File: config.mk
export PLATFORM = asap7
export DESIGN_NAME = agc_mon_timing_rx_flat
export DESIGN_NICKNAME = d
export VERILOG_FILES = /design/src/rtl/agc_mon_timing_rx_if.sv /design/src/rtl/agc_mon_timing_rx.sv /design/src/flat_wrapper.sv
export SDC_FILE = /design/constraint.sdc
export NUM_CORES = 1
export LEC_CHECK = 0
export BUFFER_PORTS_ARGS = -buffer_cell BUFx3_ASAP7_75t_R
export CELL_PAD_IN_SITES_DETAIL_PLACEMENT = 0
export CELL_PAD_IN_SITES_GLOBAL_PLACEMENT = 1
export CORE_ASPECT_RATIO = 1.1
export CORE_MARGIN = 1.5
export CORE_UTILIZATION = 44
export CORNER = TC
export CTS_CLUSTER_DIAMETER = 50
export DETAILED_ROUTE_END_ITERATION = 8
export MAX_ROUTING_LAYER = M5
export PLACE_DENSITY_LB_ADDON = 0.1
export SLEW_MARGIN = 40
export SYNTH_ARGS = -nofsm -noshare
export SYNTH_HDL_FRONTEND = slang
export SYNTH_SLANG_ARGS = --single-unit
File: constraint.sdc
# times in ps, capacitances in fF
create_clock -name SIM_CLK -period 380 [get_ports SIM_CLK]
set_input_delay 57 -clock SIM_CLK [delete_from_list [all_inputs] [get_ports SIM_CLK]]
set_output_delay 57 -clock SIM_CLK [all_outputs]
set_load 2 [all_outputs]
File: src/rtl/agc_mon_timing_rx_if.sv
// rtl/agc_mon_timing_rx_if.sv - AGC monitor timing pins: timepulses and GOJAM in, start/stop out
interface agc_mon_timing_rx_if;
  logic [11:0] MT;
  logic        MGOJAM;
  logic        MSTRT;
  logic        MSTP;

  // AGC side: drives timepulses and GOJAM, receives start/stop
  modport master (output MT, output MGOJAM, input MSTRT, input MSTP);
  // Monitor side
  modport slave (input MT, input MGOJAM, output MSTRT, output MSTP);
endinterface

File: src/rtl/agc_mon_timing_rx.sv
// rtl/agc_mon_timing_rx.sv - AGC monitor timing endpoint: MT order tracker, MCT counter, MSTRT/MSTP
module agc_mon_timing_rx #(
  parameter int SYNC_STAGES = 2,
  parameter int PULSE_CYC   = 250,
  parameter int TIMEOUT_CYC = 2048,
  parameter int CNT_W       = 32
) (
  input  logic                SIM_CLK,
  input  logic                SIM_RST,
  agc_mon_timing_rx_if.slave  agc,
  input  logic                start_req,
  input  logic                stop_set,
  input  logic                stop_clr,
  output logic [3:0]          tp_index,
  output logic                locked,
  output logic                mct_strobe,
  output logic [CNT_W-1:0]    mct_count,
  output logic                seq_err,
  output logic                gojam_seen,
  output logic                stalled
);

  localparam int WD_W = $clog2(TIMEOUT_CYC + 1);
  localparam int PC_W = (PULSE_CYC > 1) ? $clog2(PULSE_CYC) : 1;

  typedef enum logic {HUNT, TRACK} trk_state_t;
  typedef enum logic {IDLE, PULSE} strt_state_t;

  trk_state_t  trk_state;
  strt_state_t strt_state;

  logic [12:0]     sync_q [SYNC_STAGES];
  logic [11:0]     mt_prev;
  logic [WD_W-1:0] wd;
  logic [PC_W-1:0] pulse_cnt;
  logic            start_prev;
  logic            mstrt_q;
  logic            mstp_q;

  logic [11:0] mt_s;
  logic        gojam_s;
  logic [11:0] mt_edge;
  logic        any_edge;
  logic        multi_hot;
  logic [3:0]  exp_tp;
  logic [11:0] exp_mask;
  logic        wd_hit;

  assign mt_s      = sync_q[SYNC_STAGES-1][11:0];
  assign gojam_s   = sync_q[SYNC_STAGES-1][12];
  assign mt_edge   = mt_s & ~mt_prev;
  assign any_edge  = |mt_edge;
  assign multi_hot = (mt_s & (mt_s - 12'd1)) != 12'd0;
  assign exp_tp    = (tp_index == 4'd12) ? 4'd1 : tp_index + 4'd1;
  assign exp_mask  = 12'd1 << (exp_tp - 4'd1);
  // Fires on the cycle the watchdog reaches its limit
  assign wd_hit    = !any_edge && (wd == WD_W'(TIMEOUT_CYC - 1));

  assign agc.MSTRT = mstrt_q;
  assign agc.MSTP  = mstp_q;

  // Synchronize MT and MGOJAM together and keep the previous sample for edge detect
  always_ff @(posedge SIM_CLK or posedge SIM_RST) begin
    if (SIM_RST) begin
      for (int i = 0; i < SYNC_STAGES; i++) sync_q[i] <= '0;
      mt_prev <= '0;
    end else begin
      sync_q[0] <= {agc.MGOJAM, agc.MT};
      for (int i = 1; i < SYNC_STAGES; i++) sync_q[i] <= sync_q[i-1];
      mt_prev <= mt_s;
    end
  end

  // Watchdog: any MT edge restarts it; saturates at the limit and flags a stall
  always_ff @(posedge SIM_CLK or posedge SIM_RST) begin
    if (SIM_RST) begin
      wd      <= '0;
      stalled <= 1'b0;
    end else if (any_edge) begin
      wd      <= '0;
      stalled <= 1'b0;
    end else if (wd != WD_W'(TIMEOUT_CYC)) begin
      wd <= wd + 1'b1;
      if (wd_hit) stalled <= 1'b1;
    end
  end

  // Timepulse tracker; GOJAM beats a stall, which beats normal sequencing
  always_ff @(posedge SIM_CLK or posedge SIM_RST) begin
    if (SIM_RST) begin
      trk_state  <= HUNT;
      tp_index   <= 4'd0;
      locked     <= 1'b0;
      mct_strobe <= 1'b0;
      mct_count  <= '0;
      seq_err    <= 1'b0;
      gojam_seen <= 1'b0;
    end else begin
      mct_strobe <= 1'b0;
      if (gojam_s) begin
        trk_state  <= HUNT;
        tp_index   <= 4'd0;
        locked     <= 1'b0;
        gojam_seen <= 1'b1;
      end else if (wd_hit) begin
        trk_state <= HUNT;
        tp_index  <= 4'd0;
        locked    <= 1'b0;
      end else begin
        case (trk_state)
          HUNT: begin
            if (mt_edge == 12'h001 && !multi_hot) begin
              trk_state <= TRACK;
              tp_index  <= 4'd1;
              locked    <= 1'b1;
              mct_count <= '0;
            end
          end
          TRACK: begin
            if (multi_hot || (any_edge && mt_edge != exp_mask)) begin
              seq_err   <= 1'b1;
              trk_state <= HUNT;
              tp_index  <= 4'd0;
              locked    <= 1'b0;
            end else if (any_edge) begin
              tp_index <= exp_tp;
              if (exp_tp == 4'd1) begin
                mct_strobe <= 1'b1;
                mct_count  <= mct_count + 1'b1;
              end
            end
          end
          default: trk_state <= HUNT;
        endcase
      end
    end
  end

  // MSTRT generator: one fixed-width pulse per start_req rising edge, no queueing
  always_ff @(posedge SIM_CLK or posedge SIM_RST) begin
    if (SIM_RST) begin
      strt_state <= IDLE;
      start_prev <= 1'b0;
      pulse_cnt  <= '0;
      mstrt_q    <= 1'b0;
    end else begin
      start_prev <= start_req;
      case (strt_state)
        IDLE: begin
          if (start_req && !start_prev) begin
            strt_state <= PULSE;
            pulse_cnt  <= '0;
            mstrt_q    <= 1'b1;
          end
        end
        PULSE: begin
          if (pulse_cnt == PC_W'(PULSE_CYC - 1)) begin
            strt_state <= IDLE;
            mstrt_q    <= 1'b0;
          end else begin
            pulse_cnt <= pulse_cnt + 1'b1;
          end
        end
        default: strt_state <= IDLE;
      endcase
    end
  end

  // MSTP level: set/clear, simultaneous request holds
  always_ff @(posedge SIM_CLK or posedge SIM_RST) begin
    if (SIM_RST) mstp_q <= 1'b0;
    else if (stop_set && !stop_clr) mstp_q <= 1'b1;
    else if (stop_clr && !stop_set) mstp_q <= 1'b0;
  end

endmodule

File: src/flat_wrapper.sv
// flat-port wrapper written by rule: the top's interface ports become plain ports
module agc_mon_timing_rx_flat 
#(
  parameter int SYNC_STAGES = 2,
  parameter int PULSE_CYC   = 250,
  parameter int TIMEOUT_CYC = 2048,
  parameter int CNT_W       = 32
)
  (SIM_CLK, SIM_RST, start_req, stop_set, stop_clr, tp_index, locked, mct_strobe, mct_count, seq_err, gojam_seen, stalled, agc_MT, agc_MGOJAM, agc_MSTRT, agc_MSTP);
  agc_mon_timing_rx_if agc_i ();
  input  logic SIM_CLK;
  input  logic SIM_RST;
  input  logic start_req;
  input  logic stop_set;
  input  logic stop_clr;
  output logic [3:0] tp_index;
  output logic locked;
  output logic mct_strobe;
  output logic [CNT_W-1:0] mct_count;
  output logic seq_err;
  output logic gojam_seen;
  output logic stalled;
  input wire logic [$bits(agc_i.MT)-1:0] agc_MT;
  input wire logic [$bits(agc_i.MGOJAM)-1:0] agc_MGOJAM;
  output wire logic [$bits(agc_i.MSTRT)-1:0] agc_MSTRT;
  output wire logic [$bits(agc_i.MSTP)-1:0] agc_MSTP;
  assign agc_i.MT = agc_MT;
  assign agc_i.MGOJAM = agc_MGOJAM;
  assign agc_MSTRT = agc_i.MSTRT;
  assign agc_MSTP = agc_i.MSTP;
  agc_mon_timing_rx #(.SYNC_STAGES(SYNC_STAGES), .PULSE_CYC(PULSE_CYC), .TIMEOUT_CYC(TIMEOUT_CYC), .CNT_W(CNT_W)) u_core (.SIM_CLK(SIM_CLK), .SIM_RST(SIM_RST), .agc(agc_i), .start_req(start_req), .stop_set(stop_set), .stop_clr(stop_clr), .tp_index(tp_index), .locked(locked), .mct_strobe(mct_strobe), .mct_count(mct_count), .seq_err(seq_err), .gojam_seen(gojam_seen), .stalled(stalled));
endmodule
==> results.md, run 1 <==
- Outcome: finished, violations left
- Failing checks: negative setup slack
- Crit path required time: 431 ps
- Power share of the clock group: 39.5%
- CTS max path bufs: 2
- Multi-input logic area: 35.6 µm²
- Yosys top cell area share: 49.2%
- Final worst-path setup slack: -16.6 ps
- CTS tree: built
- Cell mode on critical path: OR4x1
- Core Area: 177 µm²
- GR Overflow Total: 0
- Critical Path AT: 448 ps
- YS warnings: 1
- Largest net degree at the start of global routing: 40
- Combinational power share: 10.6%
- Min Tclk post-route: approximately 400 ps
- Slowest CP cell: DFFASRHQNx1
- Most frequent cells in the layout: BUFx3 (127), DFFASRHQNx1 (104), TIEHIx1 (104)
- Mapped Cells: 564
- Post-synth ARST share: 100%
- Fin Setup TNS: -368 ps
- Post-synthesis average cell area: 0.142 µm²
- Sequential Power Share: 49.9%
- Die area: roughly 270 µm²
- FF/Latch Area: 39.4 µm²
- Worst-path cell chain: INVx2 > AND4x1 > XNOR2x2 > OR4x1 > OR4x1 > AOI211x1 > BUFx6f > BUFx12f > AND5x2 > OR3x1
- Slew margin rel.: 62.7%
- Synth area leader: DFFASRHQNx1
- Drt pass-1 iters: 4
- Fraction of layout cells with a size suffix above 1: approximately 33%
- Gr usage total: 9.48%
- WP buf/inv: 3
- Unrepaired setup endpoints after global routing: yes
- Top-Level Pins: 61
- Total detailed-routing wirelength: 1600 µm
- RD Place Congestion: 0.623
- Synthesized flop and latch total: 104
- Critical path class: reg -> reg
- Tot Pwr: 445 µW
- Synth Flop Type: DFFASRHQNx1
- Vias: just under 6k
- Final Hold Fails: 0
- Pint: 300 µW
- Count of pins over their slew limit: 0
- Post-synthesis sequential area ratio: between 40% and 50%
- Synth top area cells: DFFASRHQNx1 (49%), INVx1 (5.0%), OR3x1 (4.9%)
- Detailed placement HPWL: 1160 µm
- Die span in y: 17.2 µm
- Wire per inst: 1.71 µm
- P_leak: 0.0921 µW
- Mapped Area: around 80 µm²
- Setup Skew: 5.68 ps
- Fillers: roughly 1,000
- Critical path endpoint category: flip-flop
- Worst-Skew Late Latency: approximately 68 ps
- Hold Path Class: in -> async
- Worst-path maximum fanout: 8
- CTS sink cnt: 104
- Yosys cell types: 37
- Die width: around 16 µm
- Max Freq: between 2000 and 3000 MHz
- Worst stage delay on the critical path: 84 ps
- Initial core utilization: a little under half
- CP Launch Type: flip-flop
- Antenna Cells: 0
- Port Buffers: 60
- Peak supply drop: between 1.5 and 2 mV
- Measured slew at the worst slew-check pin: 119 ps
- Sw Pwr: between 100 and 150 µW
- Final net count: approximately 850
- Initial DRC count: roughly 180
- Commonest non-fill, non-tap cell in the layout: BUFx3
- # setup viols final: 32
- Max-Cap Viols: 0
- Switching part of the total: 32.6%
- Post-route ant nets: 0
- Core Util, Final: 58.8%
- Row count: 51
- CTS buffer count: 9
- PD cells: between 4000 and 5000 nW/µm²
- Via density: 6.37
- Final worst-path cycle share: 104%
- First-pass GRT wire length: 2620 µm
- Root Buffer: BUFx4
- P&R area growth vs syn: 29.8%
- CTS clk-pin slew, worst paths: roughly 32 ps
- Vias in the first global route: 5,693
- DRC: 0
- H-tree levels: 3
- Top cell family by delay on the critical path: simple AND/OR/NAND/NOR gates
-- cell usage after synthesis, types with 3 or more instances --
library cell	instances
DFFASRHQNx1	104
OR2x2	22
OA211x2	4
AO21x1	30
XNOR2x2	6
NOR2x1	29
AOI21x1	17
AO32x1	3
OA21x2	11
NAND3x1	3
INVx1	92
AO22x1	5
BUFx6f	3
BUFx2	14
OAI21x1	18
AND2x2	25
OAI22x1	4
NAND2x1	26
AND4x1	24
AND3x1	34
MAJx2	3
OR3x1	45
BUFx3	3
OR5x1	5
AND5x1	7
OR4x1	12
XOR2x2	3
-- path summary, 6_finish.rpt --
path / from / to / slack (ps) / cells past startpoint
setup / recovery: u_core.tp_index[0] / u_core.mct_count[4] / -17 / 10
hold / removal: SIM_RST / u_core.sync_q[22] / 6 / 2
setup reg to reg: u_core.tp_index[0] / u_core.mct_count[4] / -17 / 10
hold reg to reg: u_core.sync_q[15] / u_core.mt_s[2] / 41 / 1
max in group asynchronous: SIM_RST / u_core.gojam_seen / 267 / 3
min in group SIM_CLK: stop_set / u_core.agc.MSTP / 10 / 2
-- worst register-to-register path: stages, from the launching register on --
cell         delay, ps
DFFASRHQNx1         84
INVx2               25
AND4x1              36
XNOR2x2             36
OR4x1               37
OR4x1               39
AOI211x1            21
BUFx6f              25
BUFx12f             23
AND5x2              38
OR3x1               16
-- area by class of cell --
type | instances | share of cell area, %
sequential | 104 | 37.9
multi-input combinational | 346 | 34.2
timing repair buffer | 170 | 15.2
tie | 104 | 4.37
inverter | 93 | 3.96
tap | 102 | 2.86
clock buffer | 11 | 1.12
clock inverter | 5 | 0.476
-- power by group through the flow --
stage | combinational, µW | sequential [µW] | clock (µW)
2_1_floorplan | 29.1 | 230 | 0
4_1_cts | 46.2 | 222 | 180
5_1_grt | 50.1 | 222 | 189
6_report | 47.2 | 222 | 176
3_3_place_gp | 40.7 | 229 | 0
3_5_place_dp | 41.1 | 229 | 0
-- flip-flops by register name, summed over array words and instances, names as in the netlist, 4 cells and up --
name,flops
u_core.mt_prev,12
u_core.mt_s,12
u_core.tp_index,4
u_core.sync_q,13
u_core.pulse_cnt,8
u_core.mct_count,32
u_core.wd,12
-- layer usage --
layer | GRT usage (%) | routed length [µm]
M2 | 16.8 | 625
M3 | 14.4 | 794
M4 | 1.85 | 109
M5 | 2.62 | 65
M6 | - | 0
M7 | - | 0
-- stage by stage --
| stage | area (µm²) | std cells | hold slack (ps) | setup slack, ps |
|---|---|---|---|---|
| finish | 104 | 935 | 6.17 | -16.6 |
| global placement | 97.4 | 877 | 46.9 | -22.3 |
| floorplan | 84.9 | 667 | 46.6 | -32.2 |
| detailed placement | 97.4 | 877 | 47.0 | -23.3 |
| global route | 104 | 935 | 3.78 | -28.6 |
| CTS | 103 | 931 | 5.55 | -14.5 |
-- kinds of logic (layout without fill, tap and decap cells) --
group	count (synthesis)	after routing	synth area share, %
and+or+nand+nor	234	235	27.1
buffers and inverters	114	279	7.57
DFF	104	104	49.2
AOI/OAI and AO/OA	99	99	13.8
xor gates and xnor gates	9	9	1.80
adders and majority gates	3	3	0.491
other	1	104	0.0546
-- what timing repair did --
| item | 4_1_cts | 5_1_grt |
|---|---|---|
| pin swaps | 17 | 7 |
| setup buffers | 8 | 3 |
| resized for setup | 21 | 5 |
| cloned | 2 | 1 |
| endpoints found under the setup margin | 33 | 35 |
| hold endpoints to repair | 14 | 0 |
| hold buffers | 28 | 0 |
(Power assumes the default switching activity.)
==> run 2: changes to the inputs <==
Settings changed: CORE_ASPECT_RATIO 1.1 to 0.5.
==> run 2 against run 1 <==
Net effect:
- the flow still finishes with violations (negative setup slack)
- cell count shrank 1.7%
- critical endpoint is now u_core.mct_count[8]
- wire length grew 2.0%
- register-to-register slack lost 2 ps
- first-iteration DRC count shrank 34%
- cell area grew 0.52%
==> results.md, run 2 (synthesis gave the netlist of run 1 again) <==
- Outcome: finished, violations left (unchanged)
- Failing checks: negative setup slack (unchanged)
- Gr usage total: 9.43% (was 9.48%)
- Commonest non-fill, non-tap cell in the layout: BUFx3 (unchanged)
- Worst Setup SP: u_core.tp_index[0] (unchanged)
- Critical Path AT: 451 ps (was 448 ps)
- Unrepaired setup endpoints after global routing: yes (unchanged)
- WP buf/inv: 3 (unchanged)
- Top cell family by delay on the critical path: simple AND/OR/NAND/NOR gates (unchanged)
- Worst-Skew Late Latency: 71 ps (was 68 ps)
- Vias: 6,057 (was 5,956)
- Setup Skew: 7.22 ps (was 5.68 ps)
- Antenna Cells: 0 (unchanged)
- Multi-input logic area: 34.8 µm² (was 35.6 µm²)
- P_leak: 0.0948 µW (was 0.0921 µW)
- Port Buffers: 60 (unchanged)
- Reg-to-reg startpoint: u_core.tp_index[0] (unchanged)
- P&R area growth vs syn: 30.5% (was 29.8%)
- Final net count: 864 (was 846)
- Worst-path maximum fanout: 8 (unchanged)
- FF/Latch Area: 39.4 µm² (unchanged)
- CTS max path bufs: 2 (unchanged)
- Crit path required time: 432 ps (was 431 ps)
- Max reg flops: 32 (unchanged)
- Fillers: 967 (was 985)
- Initial DRC count: 119 (was 179)
- Worst stage delay on the critical path: 68 ps (was 84 ps)
- Total detailed-routing wirelength: 1630 µm (was 1600 µm)
- Final worst-path setup slack: -18.5 ps (was -16.6 ps)
- Row count: 34 (was 51)
- Max Freq: 2510 MHz (was 2520 MHz)
- Largest net degree at the start of global routing: 46 (was 40)
- DRC: 0 (unchanged)
- CTS clk-pin slew, worst paths: 34 ps (was 32 ps)
- Min Tclk post-route: 398 ps (was 397 ps)
- First-pass GRT wire length: 2640 µm (was 2620 µm)
- Die width: 22.1 µm (was 15.9 µm)
- Vias in the first global route: 5,496 (was 5,693)
- CP Launch Type: flip-flop (unchanged)
- Final worst-path cycle share: 105% (was 104%)
- Core Area: 175 µm² (was 177 µm²)
- RD Place Congestion: 0.619 (was 0.623)
- Largest regs: u_core.mct_count (32), u_core.sync_q (13) (unchanged)
- Wire per inst: 1.77 µm (was 1.71 µm)
- Via density: 6.59 (was 6.37)
- Final Hold Fails: 0 (unchanged)
- CTS sink cnt: 104 (unchanged)
- Critical path endpoint category: flip-flop (unchanged)
- Hold Path Class: in -> reg (was in -> async)
- Worst-path cell chain: BUFx6f > NAND2x1 > OR3x1 > AO32x1 > OR4x1 > OR4x1 > AOI211x1 > BUFx6f > BUFx12f > AND4x1 > OR3x1 (was INVx2 > AND4x1 > XNOR2x2 > OR4x1 > OR4x1 > AOI211x1 > BUFx6f > BUFx12f > AND5x2 > OR3x1)
- GR Overflow Total: 0 (unchanged)
- Core Util, Final: 59.8% (was 58.8%)
- Detailed placement HPWL: 1190 µm (was 1160 µm)
- Placed cell areas: 98.0 µm² (was 97.4 µm²)
- Most frequent cells in the layout: BUFx3 (143), DFFASRHQNx1 (104), TIEHIx1 (104) (was BUFx3 (127), DFFASRHQNx1 (104), TIEHIx1 (104))
- CTS tree: built (unchanged)
- Max-Cap Viols: 0 (unchanged)
- Measured slew at the worst slew-check pin: 143 ps (was 119 ps)
- CTS buffer count: 9 (unchanged)
- Top-Level Pins: 61 (unchanged)
- Fraction of layout cells with a size suffix above 1: 33.7% (was 33.0%)
- Drt pass-1 iters: 4 (unchanged)
- Die area: 277 µm² (was 272 µm²)
- PD cells: 4420 nW/µm² (was 4270 nW/µm²)
- Hold Crit Start: stop_set
- Most flops, register: u_core.mct_count (unchanged)
- # setup viols final: 32 (unchanged)
- Die span in y: 12.5 µm (was 17.2 µm)
- Peak supply drop: 2.25 mV (was 1.70 mV)
- Min Hold Slack: 8.03 ps (was 6.17 ps)
- Critical path class: reg -> reg (unchanged)
- H-tree levels: 3 (unchanged)
- Design area: 105 µm² (was 104 µm²)
- Count of pins over their slew limit: 0 (unchanged)
- Slew margin rel.: 55.4% (was 62.7%)
- Slowest CP cell: DFFASRHQNx1 (unchanged)
- Post-route ant nets: 0 (unchanged)
- Initial core utilization: 45.8% (was 45.3%)
- Root Buffer: BUFx4 (unchanged)
[run 2: final cells by class]
type	instances	share of cell area, %
repair buffers	189	16.5
multi-input cells	345	33.3
tie cells	104	4.35
clock inverters	7	1.44
clock buffers	9	0.878
inverters	93	3.96
flip-flops and latches	104	37.7
well taps	68	1.89
[run 2: layer usage]
layer	wire [µm]	up-vias	GRT usage, %	part of all wire (%)
M7	0	-	-	0
M6	0	0	-	0
M5	57	0	2.04	3.5
M4	116	66	2.19	7.1
M3	785	261	14.0	48
M2	668	3368	17.2	41
M1	-	2362	-	-
[run 2: power by group]
| group | internal, µW | total, µW | switching (µW) |
|---|---|---|---|
| Clock | 59.7 | 193 | 133 |
| Combinational | 21.0 | 48.6 | 27.6 |
| Sequential | 217 | 222 | 4.16 |
[run 2: final timing paths]
kind	to	slack [ps]	cells after the start
worst min-delay path	u_core.agc.MSTP	8	2
worst min register to register	u_core.mt_s[0]	40	1
min in group asynchronous	u_core.agc.MSTP	11	2
max in group asynchronous	u_core.tp_index[2]	267	3
worst max-delay path	u_core.mct_count[8]	-18	11
worst max register to register	u_core.mct_count[8]	-18	11
[run 2: what timing repair did]
item / CTS / global route
setup buffers: 13 / 2
hold endpoints to repair: 14 / 0
hold buffers: 28 / 0
pin swaps: 10 / 2
setup endpoints to repair: 33 / 36
resized for setup: 13 / 3
cloned: 2 / 0
[run 2: per-stage QoR]
stage | setup WS [ps] | std cells | total power (µW) | setup TNS (ps)
finish | -18.5 | 919 | 463 | -435
global route | -28.9 | 919 | 480 | -759
CTS | -18.3 | 917 | 467 | -414
detailed placement | -24.0 | 858 | 273 | -555
global placement | -19.4 | 858 | 272 | -441
floorplan | -32.2 | 667 | 259 | -806
